`config.mk`:
```
export PLATFORM = ihp-sg13g2
export DESIGN_NAME = copy_verify_module
export DESIGN_NICKNAME = d
export VERILOG_FILES = /design/src/rtl/copy_verify_module.sv
export SDC_FILE = /design/constraint.sdc
export NUM_CORES = 1
export LEC_CHECK = 0
export BUFFER_PORTS_ARGS = -buffer_cell sg13g2_buf_2
export CAP_MARGIN = 10
export CORE_MARGIN = 30
export CORE_UTILIZATION = 40
export CTS_CLUSTER_SIZE = 5
export DETAILED_ROUTE_END_ITERATION = 16
export PLACE_DENSITY = 0.68
export SLEW_MARGIN = 30
export SYNTH_ARGS = -nofsm -noshare
export SYNTH_HDL_FRONTEND = slang
export SYNTH_SLANG_ARGS = --single-unit
```
`constraint.sdc`:
```
create_clock -name clk -period 0.9 [get_ports clk]
set_input_delay 0.135 -clock clk [delete_from_list [all_inputs] [get_ports clk]]
set_output_delay 0.135 -clock clk [all_outputs]
set_load 0.02 [all_outputs]
```
`src/rtl/copy_verify_module.sv`:
```
// Post-copy verifier: walks every address, reads ROM and RAM in parallel and
// compares each word pair, then reports pass/fail, error count and first bad address.
module copy_verify_module #(
  parameter int unsigned DEPTH  = 16,
  parameter int unsigned ADDR_W = 4,
  parameter int unsigned DATA_W = 8,
  parameter int unsigned RD_LAT = 1
) (
  input  logic              clk,
  input  logic              rst,
  input  logic              start_sig,
  output logic              done_sig,
  output logic [ADDR_W-1:0] rom_addr,
  input  logic [DATA_W-1:0] rom_data,
  output logic [ADDR_W-1:0] ram_addr,
  input  logic [DATA_W-1:0] ram_data,
  output logic              pass_sig,
  output logic [ADDR_W:0]   err_cnt,
  output logic [ADDR_W-1:0] first_err_addr
);

  localparam int unsigned CNT_W = ADDR_W + 1;
  localparam int unsigned TAGS  = RD_LAT + 1;
  localparam int unsigned DRN_W = 2;

  typedef enum logic [2:0] {
    IDLE,
    ISSUE,
    DRAIN,
    REPORT,
    DONE
  } state_t;

  state_t            state_q, state_d;
  logic [CNT_W-1:0]  issue_cnt_q, issue_cnt_d;
  logic [DRN_W-1:0]  drain_cnt_q, drain_cnt_d;
  logic [ADDR_W-1:0] addr_d;
  logic              issue_c;
  logic              clear_c;
  logic              report_c;
  logic              done_d;
  logic              mismatch_c;

  logic [TAGS-1:0]   tag_vld_q;
  logic [ADDR_W-1:0] tag_addr_q [TAGS];

  // Oldest tag lines up with the data returned for its address
  assign mismatch_c = tag_vld_q[TAGS-1] && (rom_data != ram_data);

  // Next-state and per-cycle controls; a low start_sig holds every non-idle state
  always_comb begin
    state_d     = state_q;
    issue_cnt_d = issue_cnt_q;
    drain_cnt_d = drain_cnt_q;
    addr_d      = rom_addr;
    issue_c     = 1'b0;
    clear_c     = 1'b0;
    report_c    = 1'b0;
    done_d      = 1'b0;
    case (state_q)
      IDLE: begin
        if (start_sig) begin
          clear_c     = 1'b1;
          issue_c     = 1'b1;
          addr_d      = '0;
          issue_cnt_d = CNT_W'(1);
          drain_cnt_d = '0;
          state_d     = (DEPTH == 1) ? DRAIN : ISSUE;
        end
      end
      ISSUE: begin
        if (start_sig) begin
          issue_c     = 1'b1;
          addr_d      = issue_cnt_q[ADDR_W-1:0];
          issue_cnt_d = issue_cnt_q + CNT_W'(1);
          if (issue_cnt_q == CNT_W'(DEPTH - 1)) state_d = DRAIN;
        end
      end
      DRAIN: begin
        if (start_sig) begin
          if (drain_cnt_q == DRN_W'(RD_LAT)) state_d = REPORT;
          else drain_cnt_d = drain_cnt_q + DRN_W'(1);
        end
      end
      REPORT: begin
        if (start_sig) begin
          report_c = 1'b1;
          state_d  = DONE;
        end
      end
      DONE: begin
        if (start_sig) begin
          done_d  = 1'b1;
          state_d = IDLE;
        end
      end
      default: state_d = IDLE;
    endcase
  end

  // State, address and handshake registers
  always_ff @(posedge clk or posedge rst) begin
    if (rst) begin
      state_q     <= IDLE;
      issue_cnt_q <= '0;
      drain_cnt_q <= '0;
      rom_addr    <= '0;
      ram_addr    <= '0;
      done_sig    <= 1'b0;
    end else begin
      state_q     <= state_d;
      issue_cnt_q <= issue_cnt_d;
      drain_cnt_q <= drain_cnt_d;
      rom_addr    <= addr_d;
      ram_addr    <= addr_d;
      done_sig    <= done_d;
    end
  end

  // In-flight reads keep draining while paused (memories keep clocking), so
  // a pause inserts bubbles rather than stalling tags against moving data.
  always_ff @(posedge clk or posedge rst) begin
    if (rst) begin
      tag_vld_q <= '0;
      for (int i = 0; i < int'(TAGS); i++) tag_addr_q[i] <= '0;
    end else begin
      tag_vld_q     <= {tag_vld_q[TAGS-2:0], issue_c};
      tag_addr_q[0] <= addr_d;
      for (int i = 1; i < int'(TAGS); i++) tag_addr_q[i] <= tag_addr_q[i-1];
    end
  end

  // Result accumulation
  always_ff @(posedge clk or posedge rst) begin
    if (rst) begin
      err_cnt        <= '0;
      first_err_addr <= '0;
      pass_sig       <= 1'b0;
    end else if (clear_c) begin
      err_cnt        <= '0;
      first_err_addr <= '0;
      pass_sig       <= 1'b0;
    end else begin
      if (mismatch_c) begin
        if (err_cnt != CNT_W'(DEPTH)) err_cnt <= err_cnt + CNT_W'(1);
        if (err_cnt == '0) first_err_addr <= tag_addr_q[TAGS-1];
      end
      if (report_c) pass_sig <= (err_cnt == '0);
    end
  end

endmodule
```
==> results of run 1 <==
==> critical path: stages, from the launching register on <==
cell and delay, ns:
sg13g2_dfrbpq_1 0.19, sg13g2_nand2b_2 0.15, sg13g2_buf_1 0.12, sg13g2_nor2_1 0.13
sg13g2_nand2_1 0.09, sg13g2_o21ai_1 0.05
==> area by class of cell <==
cell class | instances | area, sq um | share of cell area (%)
Inverter | 10 | 54.43 | 1.560
Multi-Input combinational cell | 108 | 1170 | 33.54
Sequential cell | 31 | 1524 | 43.68
Timing Repair Buffer | 63 | 604.2 | 17.32
Clock buffer | 9 | 130.6 | 3.744
Clock inverter | 1 | 5.443 | 0.1560
==> metal layers <==
layer	global-route usage (%)	up-vias	share of wire, %
Metal5	0	-	0
Metal4	0	0	1.2
Metal3	5.588	12	45
Metal2	8.681	518	54
Metal1	-	678	-
==> Yosys cell counts, drive strengths merged <==
master / count / share of area, %
a21o: 2 / 0.90
a21oi: 11 / 3.7
and2: 3 / 0.97
and3: 1 / 0.45
buf: 12 / 3.1
dfrbpq: 31 / 54
inv: 10 / 1.9
mux2: 9 / 5.8
nand2: 6 / 1.5
nand2b: 3 / 0.97
nand3: 6 / 1.9
nand4: 4 / 1.5
nor2: 15 / 4.0
nor2b: 15 / 4.8
nor3: 7 / 2.5
nor4: 5 / 2.7
o21ai: 8 / 2.6
or2: 1 / 0.32
xnor2: 4 / 2.1
xor2: 8 / 4.1
==> stage by stage <==
stage / hold slack (ns) / setup WS, ns / cell area [sq um] / TNS [ns] / instances
CTS: 0.1755 / 0.003352 / 3420 / 0 / 221
finish: 0.1835 / 0.03516 / 3489 / 0 / 222
global route: 0.1734 / -0.02092 / 3489 / -0.07498 / 222
global placement: 0.1846 / -0.06002 / 3270 / -0.3917 / 209
detailed placement: 0.1858 / -0.06734 / 3270 / -0.4140 / 209
floorplan: 0.1836 / 0.0001841 / 2821 / 0 / 161
==> cell families (layout without fill, tap and decap cells) <==
logic type / Yosys count / in the layout / synth area share, %
simple gates: 66 / 66 / 21.79
flops: 31 / 31 / 53.97
buf+inv: 22 / 83 / 5.029
compound gates: 21 / 21 / 7.221
xor+xnor: 12 / 12 / 6.190
mux: 9 / 9 / 5.803
==> power by group through the flow <==
stage,logic [mW],registers (mW),clock network [mW]
global route,1.63,2.88,0.757
finish,1.48,2.83,0.680
global placement,1.46,2.84,0
detailed placement,1.47,2.85,0
CTS,1.49,2.83,0.703
floorplan,0.865,2.92,0
==> worst min-delay path by stage <==
stage / start / to / slack [ns] / cells past startpoint
floorplan: tag_vld_q[0] / tag_vld_q[1] / 0.18 / 0
global placement: tag_vld_q[0] / tag_vld_q[1] / 0.18 / 0
detailed placement: tag_vld_q[0] / tag_vld_q[1] / 0.19 / 0
CTS: start_sig / state_q[2] / 0.18 / 3
global route: start_sig / tag_vld_q[0] / 0.17 / 3
finish: start_sig / tag_vld_q[0] / 0.18 / 3
==> state kept, by name, summed over array words and instances (netlist names) <==
name	cells
done_sig	1
err_cnt	5
issue_cnt_q	5
state_q	3
tag_addr_q	8
drain_cnt_q	2
tag_vld_q	2
pass_sig	1
first_err_addr	4
==> repair_timing <==
| action | CTS | global route |
|---|---|---|
| gates resized for setup | 0 | 10 |
| pin swaps | 2 | 4 |
| setup buffers | 2 | 1 |
| endpoints found under the setup margin | 4 | 15 |
==> reports/metrics.cfg, run 1 <==
[power]
sw_frac_of_total_pct = 25.82
cell_int_power_mw = 3.704
switchingPower_mw = 1.289
seq_power_share_pct = 56.7
design_power_total_mw = 4.993
cellLeakagePower_nw = 232.2
clkPwrFrac_pct = 13.6
p_comb_share_pct = 29.6
pwr_density_cell_nw_per_um2 = 1431
worst_ir_drop_vdd_v = 0.01126

[die]
placementRows = 22
placeableCoreArea_sq_um = 6946
die-area_sq_um = 20700
top_level_ports = 38
tapcell.inserted = 0
start_util_pct = 40.52
die_y_um = 143.9
die_w_um = 143.9

[global_routing]
grt_pass1_wl_um = 7646
number_of_antenna_violations_at_the_first_check_in_global_routing = 0
largest_net_degree_at_the_start_of_global_routing = 9
grt_residual_overflow = 0
grt.total_usage_pct = 3.479
number_of_global_route_vias_before_repair = 1241

[sta]
period_needed_ns = 0.8648
fin_crit_sh_pct = 96.09
worst_slew_margin_rel_pct = 93.00
timing_worst_slew_pin_value_ns = 0.1755
grt_setup_unrepaired = yes
fin_worst_skew_ns = 0.004354
timing.fmax_mhz = 1156
setup_viol_count_final = 0
fanout_violations = 0
final-max-slew-violation-count = 0
timing_hold_violations_final = 0

[worst_setup_path]
worst_ep_required_time_ns = 0.99
r2r_start = state_q[2]
crit-reg2reg-capture = drain_cnt_q[0]
worstSetupEndpoint = drain_cnt_q[0]
crit_type = flop to flop
crit_arrival_ns = 0.95
worst_setup_startpoint = state_q[2]
path_max_fanout = 5
worst-r2r-setup-slack_ns = 0.04
worstSetupEndpointType = flop
cp-start-kind = flop
worst_reg_to_reg_path_cell_count = 5

[cts]
clk_root_buffer_cell = sg13g2_buf_4
clock_path_buffers = 2
cts_buffers = 9
clk_pin_slew_ns = 0.04
hold_buf_cts = 0
h-tree-depth = 3
cts.sinks = 31
clk-insertion-delay-late_ns = 0.22
tritoncts = done

[routing]
wirelength_um = 5073
ant_nets = 0
post_drt_wl_per_cell_um = 22.85
wl_metal4_um = 60
detailedRoute.firstIterationViolations = 35
routed_via_density = 5.441
detail_route.first_pass.iterations = 4
routed-via-count = 1208
metal2_routed_length_um = 2747
post-route-drc-count = 0
metal3WireLength_um = 2266

[layout]
design.final.nets = 242
layout_commonest_cell = sg13g2_buf_2
final_layout_size_suffix_gt1_share_pct = 31.08
final_cell_mix = 45 x sg13g2_buf_2, 28 x sg13g2_dfrbpq_1, 14 x sg13g2_nor2_1, 14 x sg13g2_nor2b_1, 14 x sg13g2_buf_1
fill_cells = 420
area_delta_synth_final_pct = 23.98
final_standard_cell_utilization_of_the_core_pct = 50.24
diodes = 0

[flow_run]
max_cap_viol = 0

[outcome]
status = completed

[logic_synthesis]
synth.distinct_cells = 24
seq_cells_post_synth = 31
yosysWarnings = 1
postSynthCellCount = 161
synth.net_count = 180
seq_area_frac_synth_pct = 53.97
post_synth.cell_area_avg_sq_um = 17.48
synth_area_sq_um = 2814

[hold_path]
worst_hold_path_type = input pin to flop

[placed_design]
dp.final_hpwl_um = 4059
portBuffers = 37
place.gp.congestion = 0.5491

Power figures use the tool's default switching activity.
==> run 2, diff against run 1 <==
--- a/config.mk
+++ b/config.mk
@@ -11,7 +11,7 @@
 export CORE_UTILIZATION = 40
 export CTS_CLUSTER_SIZE = 5
 export DETAILED_ROUTE_END_ITERATION = 16
-export PLACE_DENSITY = 0.68
+export PLACE_DENSITY = 0.66
 export SLEW_MARGIN = 30
 export SYNTH_ARGS = -nofsm -noshare
 export SYNTH_HDL_FRONTEND = slang
==> constraint.sdc (replaced) <==
create_clock -name clk -period 0.98 [get_ports clk]
set_input_delay 0.049 -clock clk [delete_from_list [all_inputs] [get_ports clk]]
set_output_delay 0.049 -clock clk [all_outputs]
set_load 0.02 [all_outputs]
==> run 2 against run 1 <==
Worst hold slack worse by 0.084 ns. Highest routed layer unchanged. Critical path type unchanged. Core utilization down 1.6 points. Routed wire length down 1.4%.
==> reports/metrics.cfg, run 2 (synthesized netlist as in run 1, its figures left out) <==
[cts]
clock_path_buffers = 2
tritoncts = done
cts_buffers = 9
clk-insertion-delay-late_ns = 0.21
clk_pin_slew_ns = 0.04
cts.sinks = 31
clk_root_buffer_cell = sg13g2_buf_4
hold_buf_cts = 0
h-tree-depth = 3

[routing]
wirelength_um = 5003
post_drt_wl_per_cell_um = 23.06
metal2_routed_length_um = 2607
detailedRoute.firstIterationViolations = 30
ant_nets = 0
routed_via_density = 5.512
routed-via-count = 1196
wl_metal4_um = 11
metal3WireLength_um = 2384
post-route-drc-count = 0
detail_route.first_pass.iterations = 4

[sta]
final-max-slew-violation-count = 0
fin_worst_skew_ns = 0.003103
timing_worst_slew_pin_value_ns = 0.3132
fin_tns_setup_ns = 0
timing_hold_violations_final = 0
setup_viol_count_final = 0
worst_slew_margin_rel_pct = 87.51
period_needed_ns = 0.9158
fanout_violations = 0
grt_setup_unrepaired = no
final_critical_path_setup_slack_ns = 0.06416
timing.fmax_mhz = 1092
fin_crit_sh_pct = 93.45

[die]
tapcell.inserted = 0
placeableCoreArea_sq_um = 6946
die-area_sq_um = 20700
placementRows = 22
die_y_um = 143.9
die_w_um = 143.9
top_level_ports = 38
start_util_pct = 40.52

[layout]
diodes = 0
final_cell_count_no_fill = 217
layout_commonest_cell = sg13g2_buf_2
final_layout_size_suffix_gt1_share_pct = 27.19
number_of_flip_flops_in_the_largest_register = 8
final_standard_cell_utilization_of_the_core_pct = 48.62
regMostFlops = tag_addr_q
final_cell_mix = 41 x sg13g2_buf_2, 30 x sg13g2_dfrbpq_1, 17 x sg13g2_buf_1
top_regs = tag_addr_q: 8 flops, err_cnt: 5 flops, issue_cnt_q: 5 flops
design.final.nets = 237
area_delta_synth_final_pct = 19.99

[flow_run]
max_cap_viol = 0

[global_routing]
number_of_antenna_violations_at_the_first_check_in_global_routing = 0
largest_net_degree_at_the_start_of_global_routing = 9
grt_residual_overflow = 0
number_of_global_route_vias_before_repair = 1211
grt_pass1_wl_um = 7567
grt.total_usage_pct = 3.425

[outcome]
status = completed

[worst_setup_path]
cp-start-kind = flop
crit_arrival_ns = 1.01
worstSetupEndpointType = flop
worst_ep_required_time_ns = 1.07
crit_type = flop to flop
path_max_fanout = 8

[placed_design]
dp.final_hpwl_um = 4006
post-place-cells = 204
portBuffers = 37
preCtsSetupSlack_ns = 0.005984
place.gp.congestion = 0.5726

[power]
cellLeakagePower_nw = 239.9
worst_ir_drop_vdd_v = 0.008589
pwr_density_cell_nw_per_um2 = 1337

[hold_path]
worst_hold_path_type = input pin to flop

[run 2: cell count changes in the layout (fill, tap and decap cells not counted), sizes merged]
cell,change
buf,-5
[run 2: repair_timing]
action,4_1_cts,5_1_grt
setup buffers,0,3
resized for setup,0,4
endpoints found under the setup margin,0,7
[run 2: worst paths after layout]
check / to / slack, ns / from / depth (start not counted)
max reg2reg: first_err_addr[2] / 0.06 / state_q[0] / 5
min: state_q[2] / 0.1 / start_sig / 3
max: first_err_addr[2] / 0.06 / state_q[0] / 5
max in group asynchronous: err_cnt[4] / 0.55 / rst / 3
min reg2reg: tag_vld_q[1] / 0.20 / tag_vld_q[0] / 0
min in group asynchronous: tag_addr_q[3] / 0.16 / rst / 2
[run 2: worst max-delay path: stages (launching register included)]
cell	delay (ns)
sg13g2_dfrbpq_1	0.18
sg13g2_nand2b_1	0.11
sg13g2_nor3_2	0.19
sg13g2_buf_2	0.17
sg13g2_nor2b_1	0.05
sg13g2_mux2_1	0.11
[run 2: area by class of cell]
cell class / count / area [sq um]
Fill cell: 411 / 3569
Sequential cell: 31 / 1520
Multi-Input combinational cell: 108 / 1170
Timing Repair Buffer: 58 / 495.3
Clock buffer: 9 / 130.6
Inverter: 10 / 54.43
Clock inverter: 1 / 5.443
[run 2: stage by stage]
stage                     instance area [sq um]  power [mW]  hold WS, ns
after floorplan                            2814       3.464       0.1836
after global placement                     3201       3.890       0.1851
after detailed placement                   3201       3.912       0.1891
after global routing                       3377       4.768      0.09379
after CTS                                  3337       4.551      0.07963
final                                      3377       4.515      0.09938
[run 2: power by group]
group          total, mW  switching (mW)  internal (mW)
registers           2.62           0.239           2.38
logic               1.28           0.652          0.626
clock network      0.619           0.281          0.338
[run 2: per-layer routing]
layer	up-vias	global-route usage (%)	part of all wire, %
Metal5	-	0	0
Metal4	0	0	0.22
Metal3	4	5.745	48
Metal2	520	8.228	52
Metal1	672	-	-
==> run 3, diff against run 2 <==
==> constraint.sdc (replaced) <==
create_clock -name clk -period 0.98 [get_ports clk]
set_input_delay 0.147 -clock clk [delete_from_list [all_inputs] [get_ports clk]]
set_output_delay 0.147 -clock clk [all_outputs]
set_load 0.02 [all_outputs]
==> run 3 against run 2 <==
Power hardly changed. Critical path depth unchanged. Sequential share of layout area decreased by 0.17 points. Routed wire length up 3.5%. Largest cell class unchanged.
==> reports/metrics.cfg, run 3 (synthesized netlist as in run 1, its figures left out) <==
[global_routing]
grt.total_usage_pct = 3.573
number_of_antenna_violations_at_the_first_check_in_global_routing = 0
grt_pass1_wl_um = 7884
number_of_global_route_vias_before_repair = 1276
largest_net_degree_at_the_start_of_global_routing = 9
grt_residual_overflow = 0

[die]
placementRows = 22
placeableCoreArea_sq_um = 6946
tapcell.inserted = 0
die-area_sq_um = 20700
die_w_um = 143.9
top_level_ports = 38
die_y_um = 143.9
start_util_pct = 40.52

[layout]
diodes = 0
top_regs = tag_addr_q: 8 flops, err_cnt: 5 flops, issue_cnt_q: 5 flops
design.final.nets = 239
final_cell_mix = 44 x sg13g2_buf_2, 31 x sg13g2_dfrbpq_1, 16 x sg13g2_buf_1
regMostFlops = tag_addr_q
final_layout_size_suffix_gt1_share_pct = 26.94
layout_commonest_cell = sg13g2_buf_2
number_of_flip_flops_in_the_largest_register = 8
area_delta_synth_final_pct = 20.31
final_standard_cell_utilization_of_the_core_pct = 48.75

[cts]
hold_buf_cts = 0
clk_pin_slew_ns = 0.04
clk-insertion-delay-late_ns = 0.22
cts_buffers = 9
tritoncts = done
clk_root_buffer_cell = sg13g2_buf_4
h-tree-depth = 3
cts.sinks = 31
clock_path_buffers = 2

[routing]
detail_route.first_pass.iterations = 4
post_drt_wl_per_cell_um = 23.64
ant_nets = 0
routed_via_density = 5.530
detailedRoute.firstIterationViolations = 42
routed-via-count = 1211
wirelength_um = 5177
post-route-drc-count = 0

[hold_path]
worst_hold_path_type = flop to flop

[sta]
worst_slew_margin_rel_pct = 92.53
period_needed_ns = 0.9255
setup_viol_count_final = 0
fin_crit_sh_pct = 94.43
final-max-slew-violation-count = 0
fanout_violations = 0
timing_hold_violations_final = 0
fin_worst_skew_ns = 0.003778
final_critical_path_setup_slack_ns = 0.05454
grt_setup_unrepaired = yes
timing.fmax_mhz = 1081
timing_worst_slew_pin_value_ns = 0.1874

[power]
worst_ir_drop_vdd_v = 0.005406
pwr_density_cell_nw_per_um2 = 1333
design_power_total_mw = 4.515
cellLeakagePower_nw = 237.7

[outcome]
status = completed

[worst_setup_path]
crit_type = flop to flop
path_max_fanout = 5
cp-start-kind = flop
crit_arrival_ns = 1.02
worst_ep_required_time_ns = 1.08
worstSetupEndpointType = flop

[placed_design]
portBuffers = 37
dp.final_hpwl_um = 4209
preCtsSetupSlack_ns = 0.0002608
place.gp.congestion = 0.5716

[flow_run]
max_cap_viol = 0

[run 3: final timing paths]
kind                              start           endpoint  slack (ns)  cells past startpoint
setup / recovery             state_q[0]         err_cnt[2]        0.05                      5
hold / removal             tag_vld_q[0]       tag_vld_q[1]        0.19                      0
setup reg to reg             state_q[0]         err_cnt[2]        0.05                      5
hold reg to reg            tag_vld_q[0]       tag_vld_q[1]        0.19                      0
max in group asynchronous           rst  first_err_addr[3]        0.49                      3
min in group asynchronous           rst      tag_addr_q[7]        0.27                      2
[run 3: timing repair]
action	4_1_cts	5_1_grt
setup buffers	0	1
endpoints found under the setup margin	0	10
gates resized for setup	0	1
[run 3: worst max-delay path, stage by stage, from the launching register on]
cell	delay, ns
sg13g2_dfrbpq_1	0.18
sg13g2_nand2b_1	0.11
sg13g2_nor3_2	0.19
sg13g2_buf_1	0.16
sg13g2_nor2_1	0.05
sg13g2_mux2_1	0.12
[run 3: stage by stage]
step	hold slack (ns)	setup TNS, ns	std cells	cell area, sq um
detailed placement	0.1842	0	208	3235
global route	0.1992	-0.1505	219	3386
finish	0.1935	0	219	3386
CTS	0.1918	0	218	3371
floorplan	0.1836	0	161	2814
global placement	0.1844	0	208	3235
[run 3: power breakdown]
part	switching, mW	internal, mW
Clock	0.281	0.338
Combinational	0.657	0.628
Sequential	0.236	2.38
Total	1.17	3.34
[run 3: final cells by class]
class,instances,area (sq um)
sequential,31,1519
multi-input combinational,108,1161
timing repair buffer,60,515.3
inverter,10,54.43
clock buffer,9,130.6
fill,414,3560
clock inverter,1,5.443
[run 3: metal layers]
metal / vias to the layer above / GRT usage [%] / routed length [um]
Metal4: 0 / 0 / 54
Metal1: 679 / - / -
Metal3: 13 / 5.727 / 2324
Metal2: 519 / 8.930 / 2798
Metal5: - / 0 / 0
